`config.mk`:
```
export PLATFORM = ihp-sg13g2
export DESIGN_NAME = serial_adder_seq
export DESIGN_NICKNAME = d
export VERILOG_FILES = /design/src/rtl/serial_adder_seq.sv
export SDC_FILE = /design/constraint.sdc
export NUM_CORES = 1
export LEC_CHECK = 0
export CAP_MARGIN = 0
export CORE_UTILIZATION = 45
export CTS_CLUSTER_DIAMETER = 30
export CTS_CLUSTER_SIZE = 4
export DETAILED_ROUTE_END_ITERATION = 8
export DONT_BUFFER_PORTS = 1
export GPL_TIMING_DRIVEN = 0
export PLACE_DENSITY_LB_ADDON = 0.1
export REMOVE_ABC_BUFFERS = 1
export SLEW_MARGIN = 20
export SYNTH_ARGS = -nofsm -noshare
export SYNTH_HDL_FRONTEND = slang
export SYNTH_SLANG_ARGS = --single-unit
```
`constraint.sdc`:
```
create_clock -name Clk -period 1.6 [get_ports Clk]
set_input_delay 0.16 -clock Clk [delete_from_list [all_inputs] [get_ports Clk]]
set_output_delay 0.16 -clock Clk [all_outputs]
set_load 0.02 [all_outputs]
```
`src/rtl/serial_adder_seq.sv`:
```
// Bit-serial WIDTH-bit adder: one full-adder cell plus a carry flop, LSB first.
// Define SERIAL_ADDER_OVF_EN to build the signed overflow flop; otherwise Ovf is tied low.
module serial_adder_seq #(
   parameter int WIDTH = 8
) (
   input  logic             Clk,
   input  logic             Reset,
   input  logic             Start,
   input  logic [WIDTH-1:0] A,
   input  logic [WIDTH-1:0] B,
   output logic             Busy,
   output logic             Done,
   output logic [WIDTH-1:0] Sum,
   output logic             Cout,
   output logic             Ovf
);

   localparam int CW = $clog2(WIDTH + 1);

   typedef enum logic [1:0] {
      IDLE  = 2'd0,
      SHIFT = 2'd1,
      DONE  = 2'd2
   } state_t;

   state_t           state_q, state_d;
   logic [WIDTH-1:0] sa_q, sa_d;
   logic [WIDTH-1:0] sb_q, sb_d;
   logic [WIDTH-1:0] ss_q, ss_d;
   logic [WIDTH-1:0] sum_q, sum_d;
   logic [CW-1:0]    cnt_q, cnt_d;
   logic             c_q, c_d;
   logic             cout_q, cout_d;
   logic             busy_q, busy_d;
   logic             done_q, done_d;
   logic             s_bit, c_out, last_bit;
`ifdef SERIAL_ADDER_OVF_EN
   logic             ovf_q, ovf_d;
`endif

   assign s_bit    = sa_q[0] ^ sb_q[0] ^ c_q;
   assign c_out    = (sa_q[0] & sb_q[0]) | (sa_q[0] & c_q) | (sb_q[0] & c_q);
   assign last_bit = (cnt_q == CW'(WIDTH - 1));

   always_comb begin
      state_d = state_q;
      sa_d    = sa_q;
      sb_d    = sb_q;
      ss_d    = ss_q;
      sum_d   = sum_q;
      cnt_d   = cnt_q;
      c_d     = c_q;
      cout_d  = cout_q;
      busy_d  = busy_q;
      done_d  = 1'b0;
`ifdef SERIAL_ADDER_OVF_EN
      ovf_d   = ovf_q;
`endif
      case (state_q)
         IDLE: begin
            if (Start) begin
               sa_d    = A;
               sb_d    = B;
               c_d     = 1'b0;
               cnt_d   = '0;
               busy_d  = 1'b1;
               state_d = SHIFT;
            end
         end
         SHIFT: begin
            c_d   = c_out;
            sa_d  = {1'b0, sa_q[WIDTH-1:1]};
            sb_d  = {1'b0, sb_q[WIDTH-1:1]};
            ss_d  = {s_bit, ss_q[WIDTH-1:1]};
            cnt_d = cnt_q + CW'(1);
            // The final bit publishes the result straight from the shift input.
            if (last_bit) begin
               sum_d   = {s_bit, ss_q[WIDTH-1:1]};
               cout_d  = c_out;
`ifdef SERIAL_ADDER_OVF_EN
               ovf_d   = c_q ^ c_out;
`endif
               done_d  = 1'b1;
               state_d = DONE;
            end
         end
         DONE: begin
            busy_d  = 1'b0;
            state_d = IDLE;
         end
         default: begin
            busy_d  = 1'b0;
            state_d = IDLE;
         end
      endcase
   end

   always_ff @(posedge Clk or posedge Reset) begin
      if (Reset) begin
         state_q <= IDLE;
         sa_q    <= '0;
         sb_q    <= '0;
         ss_q    <= '0;
         sum_q   <= '0;
         cnt_q   <= '0;
         c_q     <= 1'b0;
         cout_q  <= 1'b0;
         busy_q  <= 1'b0;
         done_q  <= 1'b0;
      end else begin
         state_q <= state_d;
         sa_q    <= sa_d;
         sb_q    <= sb_d;
         ss_q    <= ss_d;
         sum_q   <= sum_d;
         cnt_q   <= cnt_d;
         c_q     <= c_d;
         cout_q  <= cout_d;
         busy_q  <= busy_d;
         done_q  <= done_d;
      end
   end

`ifdef SERIAL_ADDER_OVF_EN
   always_ff @(posedge Clk or posedge Reset) begin
      if (Reset) begin
         ovf_q <= 1'b0;
      end else begin
         ovf_q <= ovf_d;
      end
   end

   assign Ovf = ovf_q;
`else
   assign Ovf = 1'b0;
`endif

   assign Busy = busy_q;
   assign Done = done_q;
   assign Sum  = sum_q;
   assign Cout = cout_q;

endmodule
```
==> flow_summary.json, run 1 <==
{
  "cp-end-kind": "flop",
  "synth_cell_types": 23,
  "fill_cells": 400,
  "clk_pin_slew_ps": 50,
  "route.detailed.drc": 0,
  "drv_slew": 0,
  "ant_nets": 0,
  "worstSkewPairLatency_ps": 220,
  "cts_max_level": 3,
  "rsz0062_at_grt": "false",
  "path_delay_family": "buffers and inverters",
  "regToRegStartpoint": "state_q[1]",
  "hpwlAfterDp_mm": 3.622,
  "finalCritPeriodShare": 0.8751,
  "stdcell_count": 160,
  "skew_ps": 4.523,
  "powerDensity_nw_per_um2": 1070,
  "crit_slowest_cell": "dfrbpq_1",
  "antenna_cells": 0,
  "maxCapViolations": 0,
  "p_seq_frac": 0.616,
  "status": "completed",
  "maxSlewHeadroom": 0.9057,
  "num_rows": 22,
  "io_pins": 31,
  "pwr-share-comb": 0.263,
  "layout.nets": 174,
  "multi_input_area_um2": 1167,
  "wl_metal4_um": 65,
  "cp_common_cell": "buf_1",
  "crit_cells": 7,
  "via_count": 1037,
  "max-vdd-ir-drop_uv": 3420,
  "place_area_um2": 3326,
  "clock_tree.root_cell": "buf_4",
  "cp_max_fo": 8,
  "cts_tree": "done",
  "period_needed_ps": 1400,
  "syn_area_per_cell_um2": 24.74,
  "layout-drive-gt1-share": 0.08125,
  "worstSetupStartpoint": "state_q[1]",
  "worst-setup-path-type": "reg -> reg",
  "post-place-ws_ps": -5.652,
  "drt_iter0_markers": 52,
  "maxUsedRoutingLayer": "Metal4",
  "hold_buffers": 0,
  "wirelength_mm": 4.874,
  "dieArea_um2": 14680,
  "p_leak_nw": 241.8,
  "cts_buffers": 9,
  "syn_to_final_growth_pct": 4.889,
  "p_sw_uw": 864.9,
  "register_area_um2": 2009,
  "syn_inst": 135,
  "final_common_cell": "mux2_1",
  "portBuffers": 0,
  "core_area_um2": 7105,
  "p_total_mw": 3.749,
  "max_stage_delay_ps": 200,
  "die_w_um": 121.2,
  "gr-total-overflow": 0,
  "yosysSeqAreaShare": 0.6013,
  "yosys_warnings": 1,
  "globalRouteTotalUtil": 0.04852,
  "drv_fanout": 0,
  "clockPowerShare": 0.121,
  "synth-seq-cells": 41,
  "wl_per_cell_um": 30.46,
  "hold_viol": 0,
  "reg2regPathDepth": 7,
  "worstMarginPinSlew_ps": 236.5,
  "placed_cells": 143,
  "power.internal_mw": 2.884,
  "taps": 0,
  "timing.fmax_mhz": 714.2,
  "critPathLaunchType": "flop",
  "setup_slack_ps": 199.9,
  "fin_area_um2": 3504,
  "rr_endpoint": "Sum[6]",
  "worst-endpoint-required_ps": 1710,
  "setup_tns_ps": 0,
  "first_pass_iters": 4,
  "grt_max_degree": 9,
  "crit_buf_inv": 4,
  "wl_metal2_mm": 2.668,
  "vias_per_cell": 6.481,
  "switching_share": 0.2307,
  "place_congestion": 0.4777,
  "die_h_um": 121.2,
  "reg2reg_slack_ps": 200,
  "wl_metal3_mm": 2.140,
  "clock_sinks": 41,
  "clk_path_buf_depth": 2,
  "hp-class": "in -> reg",
  "grt_pass1_vias": 1137,
  "layout_common_cells": "mux2_1, dfrbpq_1, buf_1",
  "grt_antenna_before_repair": 0,
  "cp_cell_sequence": "buf_1, nand2b_1, buf_1, buf_1, nor3_2, buf_2, mux2_2",
  "grt_pass1_wl_mm": 7.380,
  "synth_area_um2": 3340,
  "finalSetupViolations": 0,
  "cp-endpoint": "Sum[6]",
  "critical_path_arrival_ps": 1510,
  "start_util": 0.4701
}
[synthesized netlist by cell type (all sizes together)]
cell type	instances	area [um2]
nand3	2	18.14
and2	1	9.072
xnor2	2	29.03
buf	8	130.6
nor2	5	39.92
dfrbpq	41	2009
mux2	45	818.3
or2	1	9.072
nand2b	2	18.14
nor3	6	61.69
nor2b	1	9.072
a21o	3	38.10
tielo	1	7.258
nand3b	2	25.40
inv	5	27.22
a21oi	3	27.22
o21ai	7	63.50
[state kept, by name, indices dropped and copies added (netlist names)]
register,flops
Busy,1
Cout,1
Done,1
Sum,8
c_q,1
cnt_q,4
sa_q,8
sb_q,8
ss_q,7
state_q,2
[power groups by stage]
stage | logic (mW) | clock network [mW] | registers [mW]
2_1_floorplan | 0.841 | 0 | 2.26
3_3_place_gp | 0.946 | 0 | 2.33
3_5_place_dp | 0.981 | 0 | 2.34
4_1_cts | 0.993 | 0.469 | 2.32
5_1_grt | 1.07 | 0.508 | 2.36
6_report | 0.985 | 0.455 | 2.31
[timing repair]
action | 4_1_cts | 5_1_grt
setup endpoints to repair | 4 | 7
setup buffers | 0 | 1
hold endpoints to repair | 0 | 0
resized for setup | 1 | 0
pin swaps | 0 | 1
[routing by layer]
layer | GRT usage | vias up
Metal5 | 0 | -
Metal2 | 0.1260 | 474
Metal1 | - | 549
Metal3 | 0.07412 | 14
Metal4 | 0 | 0
[worst reg2reg max path: cells and delay by family (launching register included)]
kind	cells	stage delay (ps)
buffers and inverters	4	650
multiplexers	1	200
AND/OR/NAND/NOR	2	230
flip-flops	1	200
[worst min path at each step]
stage	start	endpoint	depth (start not counted)
after floorplan	cnt_q[2]	cnt_q[2]	2
after global placement	sb_q[7]	sb_q[7]	1
after detailed placement	sa_q[7]	sa_q[7]	1
after CTS	Start	Busy	2
after global routing	B[7]	sb_q[7]	3
final	Start	Busy	2
[layout make-up]
class | instances | area share
sequential | 41 | 0.5733
multi-input combinational | 80 | 0.3330
clock buffer | 9 | 0.03729
timing repair buffer | 17 | 0.03573
clock inverter | 7 | 0.01088
inverter | 5 | 0.007768
tie | 1 | 0.002071
[through the flow]
step / utilization / hold slack, ps
2_1_floorplan: - / 287.5
6_report: 0.4931 / 82.16
4_1_cts: 0.4921 / 77.80
3_3_place_gp: 0.4517 / 298.6
5_1_grt: 0.4931 / 74.62
3_5_place_dp: 0.4681 / 301.2
[cell families after synthesis]
kind of cell / share of synthesized area
buffers and inverters: 0.04726
AND/OR/NAND/NOR: 0.05703
other: 0.002173
multiplexers: 0.2450
XOR/XNOR: 0.008691
AO/OA/AOI/OAI: 0.03857
flip-flops: 0.6013
(Power assumes the default switching activity.)
==> run 2, diff against run 1 <==
--- a/config.mk
+++ b/config.mk
@@ -6,6 +6,8 @@
 export NUM_CORES = 1
 export LEC_CHECK = 0
 export CAP_MARGIN = 0
+export CELL_PAD_IN_SITES_DETAIL_PLACEMENT = 1
+export CELL_PAD_IN_SITES_GLOBAL_PLACEMENT = 1
 export CORE_UTILIZATION = 45
 export CTS_CLUSTER_DIAMETER = 30
 export CTS_CLUSTER_SIZE = 4
==> run 2 against run 1 <==
  * Register-to-register slack improved by 20 ps
  * First-iteration DRC count shrank 42%
  * Sequential power is essentially flat
  * Combinational power is essentially flat
  * Hold slack better by 3.6 ps
  * Critical path type unchanged
  * Global-route usage increased by 0.26 points
  * Fmax is 1.1% higher
  * Total power rose by 0.65%
  * Setup slack improved by 15 ps
  * Clock power hardly changed
  * Core utilization increased by 0.10 points
  * Clock-buffer cell count did not move
==> flow_summary.json, run 2 (synthesis results as in run 1) <==
{
  "min-delay-start": "Start",
  "start_util": 0.4701,
  "powerDensity_nw_per_um2": 1075,
  "syn_to_final_growth_pct": 5.106,
  "drv_slew": 0,
  "post-place-ws_ps": -101.0,
  "gr-total-overflow": 0,
  "vias_per_cell": 6.413,
  "clock_sinks": 41,
  "grt_max_degree": 9,
  "drv_fanout": 0,
  "rsz0062_at_grt": "false",
  "p_leak_nw": 231.3,
  "wl_per_cell_um": 31.99,
  "p_total_mw": 3.773,
  "finalCritPeriodShare": 0.8655,
  "finalSetupViolations": 0,
  "regToRegStartpoint": "state_q[1]",
  "route.detailed.drc": 0,
  "globalRouteTotalUtil": 0.05107,
  "clk_pin_slew_ps": 40,
  "wirelength_mm": 5.119,
  "layout_common_cells": "mux2_1, dfrbpq_1, buf_1",
  "placed_cells": 143,
  "setup_tns_ps": 0,
  "ant_nets": 0,
  "grt_pass1_wl_mm": 7.912,
  "grt_antenna_before_repair": 0,
  "critical_path_arrival_ps": 1490,
  "hp-class": "in -> reg",
  "status": "completed",
  "die_h_um": 121.2,
  "worstSkewPairLatency_ps": 220,
  "clock_tree.root_cell": "buf_4",
  "taps": 0,
  "num_rows": 22,
  "place_congestion": 0.4911,
  "layout.nets": 174,
  "stdcell_count": 160,
  "hold_viol": 0,
  "cts_tree": "done",
  "wl_metal2_mm": 2.956,
  "die_w_um": 121.2,
  "critPathLaunchType": "flop",
  "io_pins": 31,
  "maxUsedRoutingLayer": "Metal4",
  "core_area_um2": 7105,
  "wl_metal4_um": 10,
  "worst-endpoint-required_ps": 1710,
  "skew_ps": 2.330,
  "setup_slack_ps": 215.1,
  "worstSetupStartpoint": "state_q[1]",
  "worstMarginPinSlew_ps": 243.9,
  "maxCapViolations": 0,
  "cp-end-kind": "flop",
  "grt_pass1_vias": 1153,
  "cts_max_level": 3,
  "hpwlAfterDp_mm": 3.925,
  "worst-setup-path-type": "reg -> reg",
  "clk_path_buf_depth": 2,
  "antenna_cells": 0,
  "via_count": 1026,
  "layout-drive-gt1-share": 0.08750,
  "final_common_cell": "mux2_1",
  "cts_buffers": 9,
  "first_pass_iters": 4,
  "max-vdd-ir-drop_uv": 4203,
  "hold_buffers": 0,
  "wl_metal3_mm": 2.152,
  "dieArea_um2": 14680,
  "drt_iter0_markers": 30,
  "maxSlewHeadroom": 0.9027,
  "timing.fmax_mhz": 722.1,
  "portBuffers": 0,
  "period_needed_ps": 1385,
  "cp_max_fo": 8
}
[run 2: changes by cell type in the layout (fill, tap and decap cells not counted)]
cell / previous run / this run
buf_1: 16 / 15
buf_4: 9 / 10
[run 2: per-layer routing]
metal,track usage,up-vias
Metal4,0,0
Metal3,0.07587,4
Metal2,0.1354,473
Metal5,0,-
Metal1,-,549
[run 2: worst paths after layout]
check / endpoint / slack, ps / depth (start not counted)
setup / recovery: Sum[6] / 220 / 7
hold / removal: Busy / 90 / 2
setup reg to reg: Sum[6] / 220 / 7
hold reg to reg: sa_q[7] / 320 / 1
max in group asynchronous: Sum[5] / 870 / 4
min in group asynchronous: state_q[1] / 230 / 2
[run 2: layout make-up]
| class | count | area, um2 |
|---|---|---|
| Timing Repair Buffer | 17 | 132.5 |
| Clock inverter | 7 | 38.10 |
| Sequential cell | 41 | 2009 |
| Inverter | 5 | 27.22 |
| Clock buffer | 9 | 130.6 |
| Fill cell | 430 | 3594 |
| Multi-Input combinational cell | 80 | 1167 |
| Tie cell | 1 | 7.258 |
[run 2: report_power, final]
group          switching [mW]  internal, mW
combinational           0.370         0.634
clock                   0.236         0.220
sequential              0.278          2.04
total                   0.884          2.89
[run 2: per-stage QoR]
stage,instance area [um2],hold slack (ps),utilization
floorplan,3210,287.5,-
global placement,3210,297.7,0.4517
detailed placement,3326,304.2,0.4681
CTS,3498,78.62,0.4923
global route,3511,68.16,0.4941
finish,3511,85.76,0.4941
[run 2: worst max-delay path, cell delays in order, from the launching register on]
cell and delay [ps]:
dfrbpq_1 230, buf_1 160, nand2b_1 110, buf_1 140, buf_2 170, nor3_2 100
buf_4 160, mux2_2 190
[run 2: repair_timing]
item	CTS	global route
resized for setup	2	1
endpoints found under the hold margin	0	0
setup buffers	0	1
endpoints found under the setup margin	8	7
pin swaps	0	1
==> run 3, diff against run 2 <==
--- a/config.mk
+++ b/config.mk
@@ -5,10 +5,10 @@
 export SDC_FILE = /design/constraint.sdc
 export NUM_CORES = 1
 export LEC_CHECK = 0
-export CAP_MARGIN = 0
 export CELL_PAD_IN_SITES_DETAIL_PLACEMENT = 1
 export CELL_PAD_IN_SITES_GLOBAL_PLACEMENT = 1
-export CORE_UTILIZATION = 45
+export CORE_UTILIZATION = 50
+export CTS_BUF_LIST = sg13g2_buf_4
 export CTS_CLUSTER_DIAMETER = 30
 export CTS_CLUSTER_SIZE = 4
 export DETAILED_ROUTE_END_ITERATION = 8
==> run 3 against run 2 <==
  * Setup slack got worse by 79 ps
  * First-iteration DRC count is 57% lower
  * Sequential share of layout area grew 0.39 points
  * Wire length is 4.5% lower
  * Sequential cell count did not move
  * Critical endpoint unchanged
  * Critical path type unchanged
==> flow_summary.json, run 3 (synthesis results as in run 1) <==
{
  "setup_tns_ps": 0,
  "worst-setup-path-type": "reg -> reg",
  "hold_slack_ps": 82.83,
  "wl_metal3_mm": 2.054,
  "grt_max_degree": 9,
  "maxCapViolations": 0,
  "rsz0062_at_grt": "false",
  "globalRouteTotalUtil": 0.05365,
  "hold_buffers": 0,
  "syn_to_final_growth_pct": 4.400,
  "crit_slowest_cell": "buf_1",
  "holdPathEnd": "Busy",
  "layout-drive-gt1-share": 0.07595,
  "maxSlewHeadroom": 0.9067,
  "timing.fmax_mhz": 682.9,
  "final_common_cell": "mux2_1",
  "layout.nets": 172,
  "wl_metal4_um": 4,
  "powerDensity_nw_per_um2": 1074,
  "place_congestion": 0.4696,
  "hpwlAfterDp_mm": 3.703,
  "clock_sinks": 41,
  "cts_setup_buffers": 0,
  "drv_fanout": 0,
  "wirelength_mm": 4.891,
  "regToRegStartpoint": "state_q[0]",
  "cts_buffers": 9,
  "reg2reg_slack_ps": 140,
  "grt_antenna_before_repair": 0,
  "drv_slew": 0,
  "fin_area_um2": 3487,
  "worstMarginPinSlew_ps": 233.9,
  "min_path_cells": 2,
  "clockPowerShare": 0.122,
  "worst-endpoint-required_ps": 1710,
  "wl_metal2_mm": 2.832,
  "io_pins": 31,
  "p_total_mw": 3.744,
  "num_rows": 21,
  "p_leak_nw": 193.2,
  "pwr-share-comb": 0.261,
  "status": "completed",
  "power.internal_mw": 2.878,
  "cp-end-kind": "flop",
  "via_count": 1020,
  "critical_path_arrival_ps": 1580,
  "max-vdd-ir-drop_uv": 4842,
  "min-delay-start": "Start",
  "start_util": 0.5187,
  "clock_tree.root_cell": "buf_4",
  "route.detailed.drc": 0,
  "path_delay_family": "buffers and inverters",
  "clk_pin_slew_ps": 40,
  "hold_viol": 0,
  "final_core_util": 0.5416,
  "p_seq_frac": 0.616,
  "core_area_um2": 6439,
  "reg2regPathDepth": 6,
  "hp-class": "in -> reg",
  "cts_max_level": 3,
  "skew_ps": 4.439,
  "die_w_um": 116.7,
  "cp_common_cell": "buf_1",
  "first_pass_iters": 3,
  "drt_iter0_markers": 13,
  "grt_pass1_wl_mm": 7.675,
  "cts-resized-gates": 0,
  "grt_pass1_vias": 1105,
  "p_sw_uw": 865.5,
  "layout_common_cells": "mux2_1, dfrbpq_1, buf_1",
  "max_stage_delay_ps": 260,
  "period_needed_ps": 1464,
  "clk_path_buf_depth": 2,
  "critPathLaunchType": "flop",
  "rr_endpoint": "Sum[6]",
  "antenna_cells": 0,
  "vias_per_cell": 6.456,
  "finalCritPeriodShare": 0.9152,
  "switching_share": 0.2312,
  "cts_tree": "done",
  "worstSkewPairLatency_ps": 230,
  "die_h_um": 116.7,
  "fill_cells": 374,
  "cp_max_fo": 8,
  "dieArea_um2": 13630,
  "cp_cell_sequence": "nand2b_1, buf_1, buf_1, nor3_2, buf_1, mux2_2",
  "portBuffers": 0,
  "wl_per_cell_um": 30.96,
  "taps": 0,
  "crit_buf_inv": 3,
  "place_area_um2": 3319,
  "gr-total-overflow": 0,
  "ant_nets": 0,
  "finalSetupViolations": 0
}
## run 3: changes by cell type in the layout (fill, tap and decap cells not counted)
cell / previous run / this run
buf_2: 1 / 0
buf_4: 10 / 9
## run 3: metrics by stage
| stage | instances | setup slack, ps |
|---|---|---|
| after floorplan | 127 | -70.02 |
| after detailed placement | 142 | 129.7 |
| after global placement | 127 | -495.9 |
| after global routing | 158 | 2.588 |
| after CTS | 158 | 114.7 |
| final | 158 | 135.7 |
## run 3: cell type report
| cell class | count | area, um2 | area share |
|---|---|---|---|
| clock buffer | 9 | 130.6 | 0.03746 |
| clock inverter | 7 | 38.10 | 0.01093 |
| inverter | 5 | 27.22 | 0.007804 |
| multi-input combinational | 80 | 1167 | 0.3345 |
| sequential | 41 | 2009 | 0.5760 |
| tie | 1 | 7.258 | 0.002081 |
| timing repair buffer | 15 | 108.9 | 0.03122 |
## run 3: power by group through the flow
stage	Combinational (mW)	Sequential [mW]	Clock [mW]
detailed placement	0.989	2.34	0
global route	1.08	2.35	0.516
global placement	0.943	2.32	0
finish	0.979	2.31	0.458
CTS	0.996	2.32	0.472
floorplan	0.841	2.26	0
## run 3: metal layers
metal,share of wire,track usage,vias to the layer above
Metal5,0,0,-
Metal4,0.00082,0,0
Metal2,0.58,0.1438,471
Metal3,0.42,0.07953,2
Metal1,-,-,547
## run 3: how the worst max path moves through the flow
stage / start / end / slack, ps / depth (start not counted)
3_5_place_dp: state_q[0] / Sum[6] / 130 / 6
5_1_grt: state_q[0] / Sum[6] / 3 / 6
2_1_floorplan: state_q[1] / Sum[6] / -70 / 3
6_report: state_q[0] / Sum[6] / 140 / 6
3_3_place_gp: state_q[1] / Sum[6] / -500 / 3
4_1_cts: state_q[0] / Sum[6] / 110 / 6
